This run uses the ASAP7 PDK with modified .lib files. The gates' delay, capacitance and power values were changed, so the results differ from those of the original ASAP7. The other PDK files (.lef, .gds, wire RC) are unchanged.

`src/rtl/cal_field_counter.sv`:
```
`default_nettype none
// ============================================================================
//  Module      : cal_field_counter
//  Description : Generic calendar field counter (sec/min/hour/day/month/year).
//                Run mode counts on carry_in_i and wraps at the effective
//                maximum. Setup mode steps up or down on tick_i and wraps in
//                both directions. A runtime bound (max_dyn_i) clamps the
//                value. The block raises one-cycle carry_out_o and changed_o
//                pulses.
//  Revision    : 1.0  initial release
// ============================================================================
module cal_field_counter #(
    parameter int WIDTH   = 7,
    parameter int MIN_VAL = 0,
    parameter int MAX_VAL = 99,
    parameter int RST_VAL = 25
) (
    input  logic             clk,
    input  logic             rst,          // synchronous, active-low
    input  logic             display_i,    // 0 = run, 1 = setup
    input  logic             setup_en_i,
    input  logic             inc_dec_i,    // 1 = +1, 0 = -1
    input  logic             tick_i,
    input  logic             carry_in_i,
    input  logic [WIDTH-1:0] max_dyn_i,
    output logic [WIDTH-1:0] value_o,
    output logic             carry_out_o,
    output logic             changed_o
);

    localparam logic [WIDTH-1:0] MIN_W = WIDTH'(MIN_VAL);
    localparam logic [WIDTH-1:0] MAX_W = WIDTH'(MAX_VAL);
    localparam logic [WIDTH-1:0] RST_W = WIDTH'(RST_VAL);
    localparam logic [WIDTH-1:0] ONE_W = WIDTH'(1);

    localparam logic [1:0] ST_RUN  = 2'd0;
    localparam logic [1:0] ST_SET  = 2'd1;
    localparam logic [1:0] ST_EXIT = 2'd2;

    logic [1:0]       state_q, state_d;
    logic [WIDTH-1:0] value_q, value_d;
    logic [WIDTH-1:0] snap_q, snap_d;
    logic             carry_out_q, carry_out_d;
    logic             changed_q, changed_d;

    logic [WIDTH-1:0] w_cap;
    logic [WIDTH-1:0] w_emax;
    logic             w_step;
    logic             w_run_inc;

    // Effective maximum: the runtime bound capped at MAX_VAL and floored at MIN_VAL
    always_comb begin
        w_cap  = (max_dyn_i > MAX_W) ? MAX_W : max_dyn_i;
        w_emax = (w_cap < MIN_W) ? MIN_W : w_cap;
    end

    // Mode state register
    always_ff @(posedge clk) begin
        if (!rst) begin
            state_q <= ST_RUN;
        end else begin
            state_q <= state_d;
        end
    end

    // Mode transitions: RUN -> SET on display, SET -> EXIT on release, EXIT lasts one cycle
    always_comb begin
        state_d = state_q;
        case (state_q)
            ST_RUN:  state_d = display_i ? ST_SET : ST_RUN;
            ST_SET:  state_d = display_i ? ST_SET : ST_EXIT;
            ST_EXIT: state_d = ST_RUN;
            default: state_d = ST_RUN;
        endcase
    end

    // Next value and pulse outputs; a setup step takes precedence, then a run increment, then clamping
    always_comb begin
        value_d     = value_q;
        snap_d      = snap_q;
        carry_out_d = 1'b0;
        changed_d   = 1'b0;
        w_step      = (state_q == ST_SET) && setup_en_i && tick_i;
        w_run_inc   = (state_q == ST_RUN) && carry_in_i;

        if (w_step) begin
            if (inc_dec_i) begin
                value_d = (value_q >= w_emax) ? MIN_W : value_q + ONE_W;
            end else begin
                value_d = (value_q <= MIN_W) ? w_emax : value_q - ONE_W;
            end
        end else if (w_run_inc) begin
            if (value_q >= w_emax) begin
                value_d     = MIN_W;
                carry_out_d = 1'b1;
            end else begin
                value_d = value_q + ONE_W;
            end
        end else if (value_q > w_emax) begin
            value_d = w_emax;
        end

        // Capture the value seen on the setup-entry edge for the later comparison
        if ((state_q == ST_RUN) && (state_d == ST_SET)) begin
            snap_d = value_q;
        end

        // changed_o is registered on the edge into EXIT so it is high during EXIT only
        if ((state_q == ST_SET) && (state_d == ST_EXIT)) begin
            changed_d = (value_d != snap_q);
        end
    end

    // Datapath registers
    always_ff @(posedge clk) begin
        if (!rst) begin
            value_q     <= RST_W;
            snap_q      <= RST_W;
            carry_out_q <= 1'b0;
            changed_q   <= 1'b0;
        end else begin
            value_q     <= value_d;
            snap_q      <= snap_d;
            carry_out_q <= carry_out_d;
            changed_q   <= changed_d;
        end
    end

    assign value_o     = value_q;
    assign carry_out_o = carry_out_q;
    assign changed_o   = changed_q;

endmodule
`default_nettype wire
```
`config.mk`:
```
export PLATFORM = asap7
export DESIGN_NAME = cal_field_counter
export DESIGN_NICKNAME = d
export VERILOG_FILES = /design/src/rtl/cal_field_counter.sv
export SDC_FILE = /design/constraint.sdc
export NUM_CORES = 1
export LEC_CHECK = 0
export BUFFER_PORTS_ARGS = -buffer_cell BUFx2_ASAP7_75t_R
export CORE_MARGIN = 0.5
export CORE_UTILIZATION = 64
export CORNER = TC
export DETAILED_ROUTE_END_ITERATION = 8
export HOLD_SLACK_MARGIN = 8.0
export PLACE_DENSITY = 0.9
export SLEW_MARGIN = 10
export SYNTH_ARGS = -nofsm -noshare
export SYNTH_HDL_FRONTEND = slang
export SYNTH_SLANG_ARGS = --single-unit
export TC_NLDM_LIB_FILES = /design/modified/asap7sc7p5t_AO_RVT_TT_nldm_211120.lib /design/modified/asap7sc7p5t_INVBUF_RVT_TT_nldm_220122.lib /design/modified/asap7sc7p5t_OA_RVT_TT_nldm_211120.lib /design/modified/asap7sc7p5t_SIMPLE_RVT_TT_nldm_211120.lib /design/modified/asap7sc7p5t_SEQ_RVT_TT_nldm_220123.lib
```
`constraint.sdc`:
```
# times in ps, capacitances in fF
create_clock -name clk -period 970 [get_ports clk]
set_input_delay 194 -clock clk [delete_from_list [all_inputs] [get_ports clk]]
set_output_delay 194 -clock clk [all_outputs]
set_load 2 [all_outputs]
```
`asap7_excerpts/config.mk`:
```
# Some lines of asap7/config.mk
# The design's config.mk overrides what is set with ?=.
export DONT_USE_CELLS          = *x1p*_ASAP7* *xp*_ASAP7*
export DONT_USE_CELLS          += SDF* ICG*
export MIN_ROUTING_LAYER       ?= M2
export MIN_CLK_ROUTING_LAYER   ?= M4
export MAX_ROUTING_LAYER       ?= M7
```
`asap7_excerpts/tech.lef`:
```
# Some lines of asap7/lef/asap7_tech_1x_201209.lef
LAYER M1
  TYPE ROUTING ;
  DIRECTION VERTICAL ;
  PITCH 0.036 ;
  WIDTH 0.018 ;
END M1
LAYER M2
  TYPE ROUTING ;
  DIRECTION HORIZONTAL ;
  WIDTH 0.018 ;
  PITCH 0.045 0.036 ;
END M2
LAYER M3
  TYPE ROUTING ;
  DIRECTION VERTICAL ;
  PITCH 0.036 ;
  WIDTH 0.018 ;
END M3
LAYER M4
  TYPE ROUTING ;
  DIRECTION HORIZONTAL ;
  PITCH 0.048 ;
  WIDTH 0.024 ;
END M4
LAYER M5
  TYPE ROUTING ;
  DIRECTION VERTICAL ;
  PITCH 0.048 ;
  WIDTH 0.024 ;
END M5
LAYER M6
  TYPE ROUTING ;
  DIRECTION HORIZONTAL ;
  PITCH 0.064 ;
  WIDTH 0.032 ;
END M6
LAYER M7
  TYPE ROUTING ;
  DIRECTION VERTICAL ;
  PITCH 0.064 ;
  WIDTH 0.032 ;
  TYPE ROUTING ;
  DIRECTION VERTICAL ;
END M7
# Some lines of asap7/lef/asap7sc7p5t_28_R_1x_220121a.lef
SITE asap7sc7p5t
  CLASS CORE ;
  SIZE 0.054 BY 0.270 ;
END asap7sc7p5t
```
`asap7_excerpts/setRC.tcl`:
```
# Some lines of asap7/setRC.tcl
# Resistance in kohm and capacitance in fF, per um of wire. Final timing uses extracted values instead.
set_layer_rc -layer M2 -resistance 4.62311E-02 -capacitance 1.84542E-01
set_layer_rc -layer M3 -resistance 3.63251E-02 -capacitance 1.53955E-01
set_layer_rc -layer M4 -resistance 2.03083E-02 -capacitance 1.89434E-01
set_layer_rc -layer M5 -resistance 1.93005E-02 -capacitance 1.71593E-01
set_layer_rc -layer M6 -resistance 1.18619E-02 -capacitance 1.76146E-01
set_layer_rc -layer M7 -resistance 1.25311E-02 -capacitance 1.47030E-01
set_wire_rc -signal -resistance 3.23151E-02 -capacitance 1.73323E-01
set_wire_rc -clock -resistance 5.13971E-02 -capacitance 1.44549E-01
```
`asap7_excerpts/modified/cells.lib`:
```
/* modified .lib: these are not the original PDK's values */
/* An excerpt, not the whole library; the values are the modified ones that the flow read. It holds,
   for a selection of cell families, the type with the most instances after synthesis of the first
   run. Some cells of the worst setup path after layout of the first run are included. Delay tables
   are given for some arcs of that path, cut to the rows and columns near its slews and loads. Of an
   arc's conditions, only those that set its delay on the path are kept. The other tables are
   samples, cut to their first index points. Units and nominal conditions, the same in each file,
   are given once. Other cells, attributes and tables are omitted. */
/* /design/modified/asap7sc7p5t_AO_RVT_TT_nldm_211120.lib (modified) */
library (asap7sc7p5t_AO_RVT_TT_nldm_211120) {
  delay_model : table_lookup;
  capacitive_load_unit (1,ff);
  leakage_power_unit : "1pW";
  time_unit : "1ps";
  voltage_unit : "1V";
  input_threshold_pct_fall : 50;
  input_threshold_pct_rise : 50;
  nom_voltage : 0.7;
  output_threshold_pct_fall : 50;
  output_threshold_pct_rise : 50;
  slew_lower_threshold_pct_fall : 10;
  slew_lower_threshold_pct_rise : 10;
  slew_upper_threshold_pct_fall : 90;
  slew_upper_threshold_pct_rise : 90;
  lu_table_template (delay_template_7x7_x1) {
    variable_1 : input_net_transition;
    variable_2 : total_output_net_capacitance;
  }
  cell (AO21x1_ASAP7_75t_R) {
    area : 0.08748;
    leakage_power () {
      value : 48.5332;
    }
    pin (Y) {
      direction : output;
      function : "(A1 * A2) + (B)";
    }
    pin (A1) {
      direction : input;
      capacitance : 0.467061;
    }
    pin (A2) {
      direction : input;
      capacitance : 0.478817;
    }
    pin (B) {
      direction : input;
      capacitance : 0.479419;
    }
  }
  cell (AO32x1_ASAP7_75t_R) {
    area : 0.11664;
    pin (Y) {
      direction : output;
      function : "(A1 * A2 * A3) + (B1 * B2)";
      timing () {
        related_pin : "B1";
        timing_sense : positive_unate;
        timing_type : combinational;
        when : "(A1 * A2 * !A3 * B2)";
        cell_fall (delay_template_7x7_x1) {
          index_1 ("40, 80");
          index_2 ("0.72, 1.44");
          values ( \
            "40.1596, 43.6859", \
            "50.4312, 54.135" \
          );
        }
      }
    }
    pin (A1) {
      direction : input;
      capacitance : 0.422015;
    }
    pin (A2) {
      direction : input;
      capacitance : 0.350172;
    }
    pin (A3) {
      direction : input;
      capacitance : 0.390875;
    }
    pin (B1) {
      direction : input;
      capacitance : 0.372163;
    }
    pin (B2) {
      direction : input;
      capacitance : 0.336952;
    }
  }
}
/* /design/modified/asap7sc7p5t_INVBUF_RVT_TT_nldm_220122.lib (modified) */
library (asap7sc7p5t_INVBUF_RVT_TT_nldm_211120) {
  lu_table_template (delay_template_7x7_x1) {
    variable_1 : input_net_transition;
    variable_2 : total_output_net_capacitance;
  }
  cell (BUFx2_ASAP7_75t_R) {
    area : 0.0729;
    pin (Y) {
      direction : output;
      function : "A";
      timing () {
        related_pin : "A";
        timing_sense : positive_unate;
        timing_type : combinational;
        cell_rise (delay_template_7x7_x1) {
          index_1 ("5, 10");
          index_2 ("2.88, 5.76, 11.52");
          values ( \
            "20.9046, 27.0723, 38.8803", \
            "22.6678, 28.9485, 40.6862" \
          );
        }
      }
    }
    pin (A) {
      direction : input;
      capacitance : 0.667849;
    }
  }
  cell (BUFx6f_ASAP7_75t_R) {
    area : 0.1458;
    leakage_power () {
      value : 155.523;
    }
    pin (Y) {
      direction : output;
      function : "A";
    }
    pin (A) {
      direction : input;
      capacitance : 1.50359;
    }
  }
  cell (INVx1_ASAP7_75t_R) {
    area : 0.04374;
    leakage_power () {
      value : 36.3227;
    }
    pin (Y) {
      direction : output;
      function : "!A";
      timing () {
        related_pin : "A";
        timing_sense : negative_unate;
        timing_type : combinational;
        cell_rise (delay_template_7x7_x1) {
          index_1 ("5, 10");
          index_2 ("0.72, 1.44, 2.88");
          values ( \
            "10.637, 15.1555, 23.9863", \
            "13.397, 17.8885, 26.6619" \
          );
        }
      }
    }
    pin (A) {
      direction : input;
      capacitance : 0.706718;
    }
  }
}
/* /design/modified/asap7sc7p5t_OA_RVT_TT_nldm_211120.lib (modified) */
library (asap7sc7p5t_OA_RVT_TT_nldm_211120) {
  lu_table_template (delay_template_7x7_x1) {
    variable_1 : input_net_transition;
    variable_2 : total_output_net_capacitance;
  }
  power_lut_template (power_template_7x7_x1) {
    variable_1 : input_transition_time;
    variable_2 : total_output_net_capacitance;
  }
  cell (OA211x2_ASAP7_75t_R) {
    area : 0.11664;
    leakage_power () {
      value : 102.99;
    }
    pin (Y) {
      direction : output;
      function : "(A1 * B * C) + (A2 * B * C)";
      internal_power () {
        related_pin : "C";
        when : "(!A1 * A2 * B)";
        rise_power (power_template_7x7_x1) {
          index_1 ("5, 10, 20");
          index_2 ("1.44, 2.88, 5.76");
          values ( \
            "0.184276, 0.190328, 0.198062", \
            "0.182345, 0.188535, 0.1968", \
            "0.180971, 0.186685, 0.194453" \
          );
        }
      }
    }
    pin (A1) {
      direction : input;
      capacitance : 0.512497;
    }
    pin (A2) {
      direction : input;
      capacitance : 0.542753;
    }
    pin (B) {
      direction : input;
      capacitance : 0.413503;
    }
    pin (C) {
      direction : input;
      capacitance : 0.424677;
    }
  }
  cell (OAI22x1_ASAP7_75t_R) {
    area : 0.1458;
    pin (Y) {
      direction : output;
      function : "(!A1 * !A2) + (!B1 * !B2)";
      timing () {
        related_pin : "B1";
        timing_sense : negative_unate;
        timing_type : combinational;
        when : "(A1 * !A2 * !B2)";
        cell_fall (delay_template_7x7_x1) {
          index_1 ("40, 80");
          index_2 ("0.72, 1.44");
          values ( \
            "21.2289, 24.7215", \
            "27.2563, 31.7743" \
          );
        }
      }
    }
    pin (A1) {
      direction : input;
      capacitance : 1.12378;
    }
    pin (A2) {
      direction : input;
      capacitance : 1.26861;
    }
    pin (B1) {
      direction : input;
      capacitance : 1.02769;
    }
    pin (B2) {
      direction : input;
      capacitance : 1.17788;
    }
  }
}
/* /design/modified/asap7sc7p5t_SIMPLE_RVT_TT_nldm_211120.lib (modified) */
library (asap7sc7p5t_SIMPLE_RVT_TT_nldm_211120) {
  lu_table_template (delay_template_7x7_x1) {
    variable_1 : input_net_transition;
    variable_2 : total_output_net_capacitance;
  }
  power_lut_template (power_template_7x7_x1) {
    variable_1 : input_transition_time;
    variable_2 : total_output_net_capacitance;
  }
  cell (AND2x2_ASAP7_75t_R) {
    area : 0.08748;
    leakage_power () {
      value : 70.3994;
    }
    pin (Y) {
      direction : output;
      function : "(A * B)";
      timing () {
        related_pin : "A";
        timing_sense : positive_unate;
        timing_type : combinational;
        cell_rise (delay_template_7x7_x1) {
          index_1 ("5, 10, 20");
          index_2 ("1.44, 2.88, 5.76");
          values ( \
            "15.8935, 18.8242, 23.9161", \
            "16.8842, 19.8061, 24.9176", \
            "18.7724, 21.6893, 26.7878" \
          );
        }
      }
    }
    pin (A) {
      direction : input;
      capacitance : 0.575158;
    }
    pin (B) {
      direction : input;
      capacitance : 0.626323;
    }
  }
  cell (NAND2x1_ASAP7_75t_R) {
    area : 0.08748;
    leakage_power () {
      value : 51.0919;
    }
    pin (Y) {
      direction : output;
      function : "(!A) + (!B)";
      timing () {
        related_pin : "A";
        timing_sense : negative_unate;
        timing_type : combinational;
        cell_rise (delay_template_7x7_x1) {
          index_1 ("5, 10, 20");
          index_2 ("0.72, 1.44");
          values ( \
            "13.0751, 16.81", \
            "15.2365, 19.094", \
            "19.8459, 23.6307" \
          );
        }
      }
    }
    pin (A) {
      direction : input;
      capacitance : 1.26743;
    }
    pin (B) {
      direction : input;
      capacitance : 1.26762;
    }
  }
  cell (NOR2x1_ASAP7_75t_R) {
    area : 0.08748;
    leakage_power () {
      value : 43.4933;
    }
    pin (Y) {
      direction : output;
      function : "(!A * !B)";
      timing () {
        related_pin : "A";
        timing_sense : negative_unate;
        timing_type : combinational;
        cell_rise (delay_template_7x7_x1) {
          index_1 ("5, 10");
          index_2 ("0.72, 1.44");
          values ( \
            "12.155, 15.8294", \
            "14.1242, 17.8276" \
          );
        }
      }
    }
    pin (A) {
      direction : input;
      capacitance : 1.05143;
    }
    pin (B) {
      direction : input;
      capacitance : 1.06804;
    }
  }
  cell (OR3x1_ASAP7_75t_R) {
    area : 0.08748;
    leakage_power () {
      value : 65.1991;
    }
    pin (Y) {
      direction : output;
      function : "(A) + (B) + (C)";
    }
    pin (A) {
      direction : input;
      capacitance : 0.68615;
    }
    pin (B) {
      direction : input;
      capacitance : 0.641552;
    }
    pin (C) {
      direction : input;
      capacitance : 0.641884;
    }
  }
  cell (OR5x1_ASAP7_75t_R) {
    area : 0.11664;
    pin (Y) {
      direction : output;
      function : "(A) + (B) + (C) + (D) + (E)";
      timing () {
        related_pin : "A";
        timing_sense : positive_unate;
        timing_type : combinational;
        cell_fall (delay_template_7x7_x1) {
          index_1 ("5, 10");
          index_2 ("0.72, 1.44");
          values ( \
            "41.9601, 47.1424", \
            "42.8585, 48.0304" \
          );
        }
      }
    }
    pin (A) {
      direction : input;
      capacitance : 0.599327;
    }
    pin (B) {
      direction : input;
      capacitance : 0.544814;
    }
    pin (C) {
      direction : input;
      capacitance : 0.542887;
    }
    pin (D) {
      direction : input;
      capacitance : 0.543618;
    }
    pin (E) {
      direction : input;
      capacitance : 0.586895;
    }
  }
  cell (XNOR2x2_ASAP7_75t_R) {
    area : 0.16038;
    leakage_power () {
      value : 139.557;
    }
    pin (Y) {
      direction : output;
      function : "(A * B) + (!A * !B)";
      internal_power () {
        related_pin : "B";
        when : "!A";
        rise_power (power_template_7x7_x1) {
          index_1 ("5, 10");
          index_2 ("1.44, 2.88, 5.76");
          values ( \
            "0.372165, 0.378122, 0.383976", \
            "0.369156, 0.374866, 0.380505" \
          );
        }
      }
    }
    pin (A) {
      direction : input;
      capacitance : 1.19637;
    }
    pin (B) {
      direction : input;
      capacitance : 1.15663;
    }
  }
  cell (XOR2x2_ASAP7_75t_R) {
    area : 0.16038;
    pin (Y) {
      direction : output;
      function : "(A * !B) + (!A * B)";
      timing () {
        related_pin : "B";
        timing_sense : positive_unate;
        timing_type : combinational;
        when : "!A";
        cell_fall (delay_template_7x7_x1) {
          index_1 ("20, 40");
          index_2 ("1.44, 2.88");
          values ( \
            "29.3918, 32.9027", \
            "34.1444, 37.6667" \
          );
        }
      }
    }
    pin (A) {
      direction : input;
      capacitance : 1.13263;
    }
    pin (B) {
      direction : input;
      capacitance : 1.1956;
    }
  }
}
/* /design/modified/asap7sc7p5t_SEQ_RVT_TT_nldm_220123.lib (modified) */
library (asap7sc7p5t_SEQ_RVT_TT_nldm_220123) {
  lu_table_template (delay_template_7x7) {
    variable_1 : input_net_transition;
    variable_2 : total_output_net_capacitance;
  }
  power_lut_template (passive_power_template_7x1) {
    variable_1 : input_transition_time;
  }
  cell (DFFHQNx1_ASAP7_75t_R) {
    area : 0.2916;
    leakage_power () {
      value : 85.0027;
    }
    pin (QN) {
      direction : output;
      function : "IQN";
      timing () {
        related_pin : "CLK";
        timing_sense : non_unate;
        timing_type : rising_edge;
        cell_rise (delay_template_7x7) {
          index_1 ("5, 10");
          index_2 ("0.72, 1.44, 2.88");
          values ( \
            "67.0464, 74.0147, 85.3637", \
            "69.5142, 76.4903, 87.8418" \
          );
        }
      }
    }
    pin (CLK) {
      direction : input;
      capacitance : 0.564936;
      internal_power () {
        when : "(!D * !QN)";
        fall_power (passive_power_template_7x1) {
          index_1 ("5, 10, 20");
          values ( \
            "0.384471, 0.382171, 0.378219" \
          );
        }
      }
    }
    pin (D) {
      direction : input;
      capacitance : 0.664998;
    }
    ff (IQN,IQNN) {
      clocked_on : "CLK";
      next_state : "!D";
    }
  }
}
```
Results with the modified .lib:
# After elaboration in Yosys (flattened, before gate mapping)
# Cells that the tools add are included.
# W data, S select, Z words.
[classes]
n_addsub = 2
mul = 0
div_mod_pow = 0
magnitude_cmp = 4
eq_ne = 4
shifts = 0
n_mux = 11
n_bitwise = 2
n_reduce_logical = 8
[ops]
columns = ["cell", "n"]
rows = [
  ["$mux W7", 7],
  ["$add A7 B1 Y7 const B", 1],
  ["$ge A7 B7 Y1", 1],
  ["$gt A7 B7 Y1", 1],
  ["$gt A7 B7 Y1 const B", 1],
  ["$le A7 B1 Y1 const B", 1],
  ["$ne A7 B7 Y1", 1],
  ["$sub A7 B1 Y7 const B", 1],
  ["$logic_and A1 B1 Y1", 5],
  ["$eq A2 B1 Y1 const B", 2],
  ["$pmux W2 S2", 1],
  ["$reduce_or A3 Y1", 1],
  ["$eq A2 B2 Y1 const B", 1],
  ["$logic_not A2 Y1", 1],
  ["$mux W1", 2],
  ["$mux W2", 1],
  ["$not A1 Y1", 2],
  ["$reduce_and A2 Y1", 1],
]
[word_totals]
reg_bits = 18
latchBits = 0
ramBits = 0
romBits = 0
in_bits = 14
output_inout_bits = 9
elab_cells = 36
mem_count = 0

# Depth between registers and ports, before layout
# Gate-level depths: netlist of the first run.
[logic_depth]
ltp_word = 7
depth_mapped = 12
depth_no_buf = 9

# Least setup slack after synthesis of the first run
# No wires, ideal clock.
[synth_path]
kind = "in2reg"
start = "input max_dyn_i[6]"
end = "register changed_q, in the netlist changed_o"
setup_ps = 29.4
t_arrival_ps = 576.5
t_required_ps = 940.6
slack_ps = 364.1
stages = 12
path_buffers = 3
path_cell_list = "BUFx6f AND2x4 OA21x2 OA33x2 BUFx6f AO31x2 BUFx4f OA211x2 AO221x1 AO22x1 XNOR2x2 OA31x2"
[synth_between]
elab_chain_cells = 7
elab_cells_between_ends = 11
cone_classes = "order compare: 3; eq/ne: 1; mux: 7"
[synth_lines]
columns = ["element", "line", "text"]
rows = [
  ["from (decl)", "25", "input logic [WIDTH-1:0] max_dyn_i,"],
  ["$gt A7 B7 Y1", "53", "w_cap = (max_dyn_i > MAX_W) ? MAX_W : max_dyn_i;"],
  ["$mux W7 (*)", "53", ""],
  ["$gt A7 B7 Y1 / $ge A7 B7 Y1 (equally long branches)", "99, 88, 93", ""],
  ["$mux W7 (on tied branches)", "99, 88, 93", ""],
  ["$mux W7 (on tied branches)", "92, 87", ""],
  ["$mux W7 (*)", "86", "if (w_step) begin"],
  ["$ne A7 B7 Y1 (*)", "110", "changed_d = (value_d != snap_q);"],
  ["to (signal assigned)", "125", "changed_q <= changed_d;"],
  ["to (decl)", "44", "logic changed_q, changed_d;"],
]
# Mark *: on every way between the ends. The rest lies on a longest branch, timed or not.
# A chain may end at the register's enable or synchronous reset.

# Worst setup path in the final report of the first run
# Same ends and word-level chain as after synthesis.

# The excerpt's cells in the synthesized netlist of the first run
[synth_cell_usage]
columns = ["cell", "n", "total_area_um2"]
rows = [
  ["DFFHQNx1", 18, 5.249],
  ["NAND2x1", 18, 1.575],
  ["INVx1", 18, 0.787],
  ["OA211x2", 16, 1.866],
  ["AND2x2", 14, 1.225],
  ["AO21x1", 14, 1.225],
  ["XNOR2x2", 11, 1.764],
  ["OR3x1", 10, 0.875],
  ["NOR2x1", 9, 0.787],
  ["BUFx6f", 6, 0.875],
  ["BUFx2", 5, 0.364],
  ["XOR2x2", 3, 0.481],
  ["OAI22x1", 3, 0.437],
  ["AO32x1", 3, 0.350],
  ["OR5x1", 1, 0.117],
  ["other types (23)", 70, 8.223],
  ["all cells", 219, 26.200],
]

# Worst setup path after layout of the first run, arc by arc
# With extracted wires. A load is pins plus wire; the timer also models wire resistance, so a delay can differ from the table's value at that load.
[layout_launch]
kind = "in2reg"
port_arrival_ps = 194.0
[layout_path_arcs]
columns = ["cell", "pins", "edges", "input_wire_delay_ps", "in_slew_ps", "load_fF", "cell_delay_ps"]
rows = [
  ["BUFx2", "A->Y", "rise->rise", 0.0, 0.1, 9.70, 33.1],
  ["OAI22x1", "B1->Y", "rise->fall", 0.5, 49.2, 1.14, 24.8],
  ["AO32x1", "B1->Y", "fall->fall", 0.1, 49.4, 0.65, 42.2],
  ["OA33x2", "B1->Y", "fall->fall", 0.0, 12.0, 6.39, 67.2],
  ["AO31x2", "B->Y", "fall->fall", 0.8, 45.5, 13.31, 52.4],
  ["OA211x2", "C->Y", "fall->fall", 2.4, 55.2, 0.64, 68.8],
  ["OA211x2", "A1->Y", "fall->fall", 0.1, 17.2, 2.72, 49.4],
  ["XOR2x2", "B->Y", "fall->fall", 0.2, 26.0, 0.77, 29.2],
  ["OR5x1", "A->Y", "fall->fall", 0.1, 9.7, 1.19, 46.1],
  ["OA31x2", "A3->Y", "fall->fall", 0.1, 22.4, 0.74, 34.6],
]
[layout_path_end]
t_arrival_ps = 646.3
t_required_ps = 1016.5
slack_ps = 370.3

Results with the modified .lib:
==> results.sh, run 1 <==
export IMPL_arrival_ps=646
export IMPL_wl_m4_um=37
export IMPL_crit_fanout=17
export IMPL_highest_layer="M5"
export IMPL_power_frac_comb=0.540
export IMPL_area_growth_pct=6.568
export IMPL_cts_sinks=18
export IMPL_grt_usage=0.1222
export IMPL_num_io_pins=23
export IMPL_status="finished clean"
export IMPL_start_kind="primary input"
export IMPL_fmax_ghz=1.667
export IMPL_wl_m2_um=179
export IMPL_m3_length_um=256
export IMPL_cp_end_kind="flip-flop"
export IMPL_htree_levels=1
export IMPL_cts_tree="built"
export IMPL_irDropWorstVdd_v=0.0007153
export IMPL_yosys_warnings=1
export IMPL_initial_core_util=0.6678
export IMPL_n_antenna_cell=0
export IMPL_syn_area_per_cell_um2=0.1196
export IMPL_fin_area_um2=27.92
export IMPL_worstMarginPinSlew_ps=159.4
export IMPL_cts_buffers=3
export IMPL_synth_seq_cells=18
export IMPL_gp_congestion=0.5093
export IMPL_drt_pass1_iter_count=3
export IMPL_cts_resized=0
export IMPL_cts_root_buf="BUFx2"
export IMPL_globalRouteOverflowTotal=0
export IMPL_utilization=0.7116
export IMPL_netlist_area_um2=26.20
export IMPL_ys_flop_type="DFFHQNx1"
export IMPL_seq_area_frac_synth=0.2003
export IMPL_finClkSkew_ps=3.761
export IMPL_die_w_um=7.398
export IMPL_yosys_cell_types_count=38
export IMPL_slew_headroom=0.5020
export IMPL_rows=23
export IMPL_fin_crit_sh=0.6183
export IMPL_grt_max_degree=18
export IMPL_drt_first_iter_violations=28
export IMPL_hold_violations=0
export IMPL_yosysTopAreaCell="DFFHQNx1"
export IMPL_stdcell_count=277
export IMPL_drtAntennaViolNets=0
export IMPL_portBuffers=22
export IMPL_timing_hold_ws_ps=92.53
export IMPL_power_mw=0.06894
export IMPL_dieArea_um2=54.73
export IMPL_finalSetupViolCount=0
export IMPL_period_minus_slack_ps=599.7
export IMPL_cap_violations=0
export IMPL_fin_nets=247
export IMPL_grt_pass1_wl_um=810
export IMPL_wire_per_inst_um=1.755
export IMPL_synthTopCellsByCount="DFFHQNx1 (18), INVx1 (18), NAND2x1 (18)"
export IMPL_chipHeight_um=7.398
export IMPL_dpl_hpwl_um=392.3
export IMPL_nFillCells=226
export IMPL_placedCellCount=274
export IMPL_crit_required_ps=1017
export IMPL_p_per_area_mw_per_mm2=2469
export IMPL_p_leak_nw=11.79
export IMPL_totalNegativeSetupSlack_ps=0
export IMPL_vias_per_cell=7.368
export IMPL_post_place_ws_ps=312.9
export IMPL_drt_total_wl_um=486
export IMPL_drc=0
export IMPL_vias=2041
export IMPL_multi_input_area_um2=18.43
export IMPL_rsz0062_at_grt="false"
export IMPL_cts_max_path_buffers=2
export IMPL_ys_top_cells_by_area="DFFHQNx1 (20%), OA211x2 (7.1%), XNOR2x2 (6.7%)"
export IMPL_postCtsSetupBuffers=0
export IMPL_p_clk_frac=0.151
export IMPL_path_clk_slew_ps=32
export IMPL_seqCellArea_um2=5.249
export IMPL_syn_nets=233
export IMPL_crit_type="in2reg"
export IMPL_power_frac_seq=0.309
export IMPL_grt_pass1_vias=1869
export IMPL_synth_top_area_frac=0.2003
export IMPL_cts_hold_buf=0
export IMPL_min_path_type="reg2reg"
export IMPL_async_flop_share=0
export IMPL_place_area_um2=27.70
export IMPL_coreArea_um2=39.23
export IMPL_p_sw_mw=0.03276
export IMPL_drive_gt1_frac=0.3983
export IMPL_clock_latency_ps=48
export IMPL_layout_setup_ws_ps=370.3
export IMPL_finalMaxSlewViolations=0
export IMPL_p_int_mw=0.03616
export IMPL_swShare=0.4753
export IMPL_synth_cells=219
[registers in the layout, indices dropped and copies added (netlist names)]
name / count
state_q: 2
carry_out_o: 1
changed_o: 1
snap_q: 7
value_o: 7
[critical path, cell delays in order]
cell and delay, ps:
BUFx2 33, OAI22x1 25, AO32x1 42, OA33x2 67, AO31x2 52, OA211x2 69, OA211x2 49, XOR2x2 29
OR5x1 46, OA31x2 35
[layout make-up]
type	instances	share of cell area
repair buffers	22	0.05744
clock buffers	3	0.007833
flip-flops and latches	18	0.1880
well taps	46	0.04804
inverters	22	0.03864
multi-input cells	166	0.6601
[final timing paths]
kind / end / cells after the start / slack (ps) / from
hold reg to reg: state_q[0] / 1 / 93 / state_q[1]
hold / removal: state_q[0] / 1 / 93 / state_q[1]
setup / recovery: changed_o / 10 / 370 / max_dyn_i[6]
setup reg to reg: changed_o / 9 / 388 / value_o[5]
[power groups by stage]
stage               Clock (mW)  Sequential (mW)  Combinational [mW]
floorplan                    0           0.0187              0.0368
global placement             0           0.0219              0.0367
detailed placement           0           0.0219              0.0371
CTS                     0.0105           0.0213              0.0371
global route            0.0110           0.0215              0.0389
finish                  0.0104           0.0213              0.0372
[cell usage in the layout, fill, tap and decap left out, drive strengths merged]
cell type | synthesis | routed
OA31 | 3 | 3
OA211 | 16 | 16
OAI21 | 7 | 7
AOI21 | 5 | 5
OA21 | 8 | 8
OR4 | 1 | 1
AO221 | 5 | 5
NOR2 | 9 | 9
AO31 | 1 | 1
OR5 | 1 | 1
AND3 | 13 | 13
AO32 | 3 | 3
AND2 | 15 | 15
XNOR2 | 13 | 13
XOR2 | 3 | 3
NAND3 | 3 | 3
OR2 | 4 | 4
AO22 | 1 | 1
NAND2 | 19 | 19
AOI211 | 1 | 1
AO21 | 14 | 14
DFFHQN | 18 | 18
OAI22 | 3 | 3
BUF | 13 | 25
AND4 | 6 | 6
OR3 | 10 | 10
AND5 | 1 | 1
OA33 | 1 | 1
INV | 22 | 22
[routing by layer]
| metal | global-route usage | vias up |
|---|---|---|
| M1 | - | 801 |
| M2 | 0.2729 | 1119 |
| M3 | 0.2697 | 108 |
| M4 | 0.005650 | 13 |
| M5 | 0.03849 | 0 |
| M6 | 0 | 0 |
| M7 | 0 | - |
[logic make-up after synthesis]
family / Yosys count / share of synthesized area
and+or+nand+nor: 82 / 0.2927
AOI/OAI and AO/OA: 68 / 0.3116
buffers and inverters: 35 / 0.09627
DFF: 18 / 0.2003
xor gates and xnor gates: 16 / 0.09905
No activity file was read; power rests on OpenSTA's default activity.
==> run 2: changes to the inputs <==
Settings changed: ABC_AREA set to 1, CORE_UTILIZATION 64 to 53, PLACE_DENSITY 0.9 to 0.8.
Clock period 970 ps to 500 ps, I/O delays scaled along.
Results with the modified .lib:
==> results.sh, run 2 <==
export IMPL_status="finished clean"
export IMPL_syn_nets=241
export IMPL_postCtsSetupBuffers=0
export IMPL_grt_pass1_vias=1767
export IMPL_fin_nets=270
export IMPL_synth_most_common_cell="AOI21x1"
export IMPL_fin_area_um2=29.34
export IMPL_synthTopCellsByCount="AOI21x1 (29), INVx1 (25), AND3x1 (23)"
export IMPL_crit_chain="INVx2 > OAI21x1 > OAI21x1 > AOI21x1 > AND2x2 > OAI21x1 > INVx1 > AOI21x1 > NAND2x1 > AOI21x1 > AND2x2 > AOI21x1"
export IMPL_finalMaxSlewViolations=0
export IMPL_crit_path_frequent_cell="AOI21x1"
export IMPL_swShare=0.4710
export IMPL_coreArea_um2=46.66
export IMPL_arrival_ps=495
export IMPL_gp_congestion=0.5269
export IMPL_num_io_pins=23
export IMPL_globalRouteOverflowTotal=0
export IMPL_irDropWorstVdd_v=0.001320
export IMPL_hold_violations=0
export IMPL_netlist_area_um2=25.79
export IMPL_layout_commonest_cell="AOI21x1"
export IMPL_drive_gt1_frac=0.3765
export IMPL_p_per_area_mw_per_mm2=5301
export IMPL_finClkSkew_ps=3.854
export IMPL_min_path_type="in2reg"
export IMPL_layout_common_cells="AOI21x1 (29), INVx1 (25), BUFx2 (25)"
export IMPL_chipHeight_um=7.975
export IMPL_cts_root_buf="BUFx2"
export IMPL_power_mw=0.1555
export IMPL_ys_flop_type="DFFHQNx1"
export IMPL_p_sw_mw=0.07324
export IMPL_power_frac_seq=0.238
export IMPL_area_growth_pct=13.74
export IMPL_finalSetupViolCount=0
export IMPL_seq_area_frac_synth=0.2035
export IMPL_layout_setup_ws_ps=37.51
export IMPL_p_leak_nw=11.59
export IMPL_rows=25
export IMPL_drt_pass1_iter_count=2
export IMPL_vias=1919
export IMPL_cts_tree="built"
export IMPL_clock_latency_ps=50
export IMPL_yosys_cell_types_count=28
export IMPL_wire_per_inst_um=1.498
export IMPL_ys_top_cells_by_area="DFFHQNx1 (20%), AOI21x1 (13%), XOR2x2 (8.7%)"
export IMPL_cts_hold_buf=0
export IMPL_grt_pass1_wl_um=764
export IMPL_die_w_um=7.975
export IMPL_rsz0062_at_grt="false"
export IMPL_cap_violations=0
export IMPL_crit_type="reg2reg"
export IMPL_cts_buffers=3
export IMPL_wl_m2_um=183
export IMPL_dpl_hpwl_um=383.9
export IMPL_synth_seq_cells=18
export IMPL_drc=0
export IMPL_fmax_ghz=2.162
export IMPL_slew_headroom=0.5973
export IMPL_cts_sinks=18
export IMPL_cp_end_kind="flip-flop"
export IMPL_yosysTopAreaCell="DFFHQNx1"
export IMPL_async_flop_share=0
export IMPL_placedCellCount=301
export IMPL_place_area_um2=28.94
export IMPL_drt_first_iter_violations=32
export IMPL_yosys_warnings=1
export IMPL_cp_slowest_cell="DFFHQNx1"
export IMPL_drt_total_wl_um=457
export IMPL_initial_core_util=0.5528
export IMPL_portBuffers=22
export IMPL_cts_resized=0
export IMPL_start_kind="flip-flop"
export IMPL_dieArea_um2=63.60
export IMPL_power_frac_comb=0.579
export IMPL_crit_required_ps=533
export IMPL_n_antenna_cell=0
export IMPL_crit_fanout=15
export IMPL_drtAntennaViolNets=0
export IMPL_p_clk_frac=0.183
export IMPL_wl_m4_um=38
export IMPL_cts_max_path_buffers=2
export IMPL_m3_length_um=227
export IMPL_grt_usage=0.09823
export IMPL_worstMarginPinSlew_ps=128.9
export IMPL_grt_max_degree=16
export IMPL_synth_top_area_frac=0.2035
export IMPL_vias_per_cell=6.292
export IMPL_nFillCells=278
export IMPL_utilization=0.6288
export IMPL_post_place_ws_ps=-0.8145
export IMPL_path_clk_slew_ps=37
export IMPL_syn_area_per_cell_um2=0.1136
export IMPL_p_int_mw=0.08225
export IMPL_htree_levels=1
export IMPL_period_minus_slack_ps=462.5
export IMPL_fin_crit_sh=0.9250
export IMPL_cpPeakStageDelay_ps=114
export IMPL_stdcell_count=305
export IMPL_synth_cells=227
[run 2: cell types whose count changed in the layout (fill, tap and decap cells not counted), moves of 8 or more]
cell,delta
XNOR2x2,-9
OA211x2,-16
AOI21x1,+24
BUFx3,+11
AND3x1,+10
OR3x1,-8
INVx2,+10
XOR2x2,+11
[run 2: path summary, 6_finish.rpt]
check / startpoint / endpoint / slack [ps] / cells after the start
max: value_o[0] / changed_o / 38 / 12
min: display_i / state_q[0] / 52 / 2
max reg2reg: value_o[0] / changed_o / 38 / 12
min reg2reg: snap_q[6] / snap_q[6] / 76 / 1
[run 2: layer usage]
metal | up-vias | GRT usage | part of all wire
M1 | 791 | - | -
M2 | 1024 | 0.2339 | 0.40
M3 | 94 | 0.2067 | 0.50
M4 | 10 | 0.01036 | 0.083
M5 | 0 | 0.01880 | 0.013
M6 | 0 | 0 | 0
M7 | - | 0 | 0
[run 2: cell type report]
class                      instances  area [um^2]  share of cell area
clock buffer                       4       0.3937             0.01342
inverter                          36        1.735             0.05915
multi-input combinational        164        17.93              0.6113
sequential                        18        5.249              0.1789
tap                               50        1.458             0.04970
timing repair buffer              33        2.566             0.08748
[run 2: through the flow]
step,setup TNS (ps),hold slack [ps]
2_1_floorplan,0,76.29
5_1_grt,0,49.40
3_5_place_dp,-0.8145,79.04
6_report,0,52.25
3_3_place_gp,0,78.12
4_1_cts,0,52.84
[run 2: logic make-up after synthesis]
| kind of cell | share of synthesized area |
|---|---|
| compound gates | 0.3279 |
| simple gates | 0.2408 |
| buf+inv | 0.1012 |
| xor+xnor | 0.1266 |
| flops | 0.2035 |
[run 2: power by group through the flow]
stage	Sequential, mW	Clock [mW]	Combinational, mW
5_1_grt	0.0373	0.0294	0.0950
4_1_cts	0.0370	0.0282	0.0905
3_3_place_gp	0.0382	0	0.0894
3_5_place_dp	0.0383	0	0.0903
2_1_floorplan	0.0370	0	0.0784
6_report	0.0370	0.0285	0.0900
[run 2: critical path: cells and delay by family, from the launching register on]
| family | cells | cell delay [ps] |
|---|---|---|
| AND/OR/NAND/NOR | 3 | 73 |
| flip-flops | 1 | 114 |
| AO/OA/AOI/OAI | 7 | 173 |
| buffers and inverters | 2 | 79 |
==> run 3: changes to the inputs <==
Settings changed: CORE_ASPECT_RATIO set to 1.2, MAX_ROUTING_LAYER set to M5.
Results with the modified .lib:
==> results.sh, run 3 (synthesis gave the netlist of run 2 again) <==
export IMPL_period_minus_slack_ps=453.9
export IMPL_cts_buffers=3
export IMPL_layout_common_cells="AOI21x1 (29), INVx1 (25), BUFx2 (25)"
export IMPL_crit_type="reg2reg"
export IMPL_irDropWorstVdd_v=0.001045
export IMPL_layout_setup_ws_ps=46.09
export IMPL_cts_max_path_buffers=2
export IMPL_start_kind="flip-flop"
export IMPL_vias=1853
export IMPL_power_mw=0.1543
export IMPL_dpl_hpwl_um=384.4
export IMPL_m4_usage=0.009015
export IMPL_cts_sinks=18
export IMPL_hold_violations=0
export IMPL_min_path_type="in2reg"
export IMPL_r2r_cells=12
export IMPL_rows=28
export IMPL_grt_usage=0.1211
export IMPL_initial_core_util=0.5400
export IMPL_nFillCells=271
export IMPL_arrival_ps=486
export IMPL_p_leak_nw=11.46
export IMPL_cts_resized=0
export IMPL_post_place_ws_ps=13.84
export IMPL_cts_tree="built"
export IMPL_htree_levels=1
export IMPL_die_w_um=7.368
export IMPL_slew_headroom=0.6517
export IMPL_utilization=0.6117
export IMPL_cts_root_buf="BUFx2"
export IMPL_multi_input_area_um2=17.93
export IMPL_p_per_area_mw_per_mm2=5282
export IMPL_grt_use_m2=0.2106
export IMPL_chipHeight_um=8.642
export IMPL_grt_max_degree=16
export IMPL_wire_per_inst_um=1.450
export IMPL_grt_pass1_vias=1752
export IMPL_fin_crit_sh=0.9078
export IMPL_cp_end_kind="flip-flop"
export IMPL_grtUsagem3=0.1993
export IMPL_dieArea_um2=63.67
export IMPL_crit_fanout=9
export IMPL_drive_gt1_frac=0.3665
export IMPL_grt_pass1_wl_um=745
export IMPL_worstHoldPathCells=2
export IMPL_cts_hold_buf=0
export IMPL_rsz0062_at_grt="false"
export IMPL_coreArea_um2=47.76
export IMPL_path_clk_slew_ps=37
export IMPL_crit_required_ps=532
export IMPL_n_antenna_cell=0
export IMPL_finalSetupViolCount=0
export IMPL_drtAntennaViolNets=0
export IMPL_stdcell_count=307
export IMPL_seqCellArea_um2=5.249
export IMPL_layout_commonest_cell="AOI21x1"
export IMPL_fmax_ghz=2.203
export IMPL_vias_per_cell=6.036
export IMPL_finClkSkew_ps=4.978
export IMPL_clock_latency_ps=50
export IMPL_worstMarginPinSlew_ps=111.5
export IMPL_gr_max_usage_layer="M2"
export IMPL_drt_pass1_iter_count=2
export IMPL_globalRouteOverflowTotal=0
export IMPL_portBuffers=22
export IMPL_drt_total_wl_um=445
export IMPL_postCtsSetupBuffers=0
export IMPL_totalNegativeSetupSlack_ps=0
export IMPL_drt_first_iter_violations=22
export IMPL_fin_nets=266
export IMPL_num_io_pins=23
export IMPL_placedCellCount=303
export IMPL_cap_violations=0
export IMPL_area_growth_pct=13.28
export IMPL_finalMaxSlewViolations=0
export IMPL_status="finished clean"
export IMPL_drc=0
export IMPL_gp_congestion=0.5509
[run 3: changes by cell type in the layout (fill, tap and decap cells not counted), sizes merged]
cell,change
BUF,-4
[run 3: final timing paths]
check                   from          to  slack [ps]
setup / recovery  value_o[1]   changed_o          46
hold / removal     display_i  state_q[0]          52
setup reg to reg  value_o[1]   changed_o          46
hold reg to reg    snap_q[1]   snap_q[1]          76
[run 3: routing by layer]
| layer | vias to the layer above | wire length, um |
|---|---|---|
| M7 | - | 0 |
| M6 | 0 | 0 |
| M5 | 0 | 11 |
| M4 | 14 | 25 |
| M3 | 68 | 236 |
| M2 | 989 | 172 |
| M1 | 782 | - |
[run 3: power by group]
part / internal, mW / switching, mW
Sequential: 0.0325 / 0.00593
Combinational: 0.0367 / 0.0512
Clock: 0.0128 / 0.0151
Total: 0.0820 / 0.0723
[run 3: cell type report]
class                           instances  area share
Timing Repair Buffer                   29     0.07784
Multi-Input combinational cell        164      0.6138
Clock buffer                            4     0.01347
Tap cell                               56     0.05589
Sequential cell                        18      0.1796
Inverter                               36     0.05938
[run 3: critical path: stages (launching register included)]
cell      delay [ps]
DFFHQNx1         128
INVx2             47
XOR2x2            44
AND2x2            19
OAI21x1           13
AOI21x1           48
AOI21x1           22
NAND2x1           23
AOI21x1           20
XOR2x2            30
AND2x2            15
AND2x2            15
AOI21x1           11
[run 3: metrics by stage]
step / instance area, um^2 / hold WS, ps
after global placement: 28.82 / 77.95
after CTS: 29.22 / 51.70
after floorplan: 25.79 / 76.29
after global routing: 29.22 / 49.56
after detailed placement: 28.82 / 78.81
final: 29.22 / 52.11
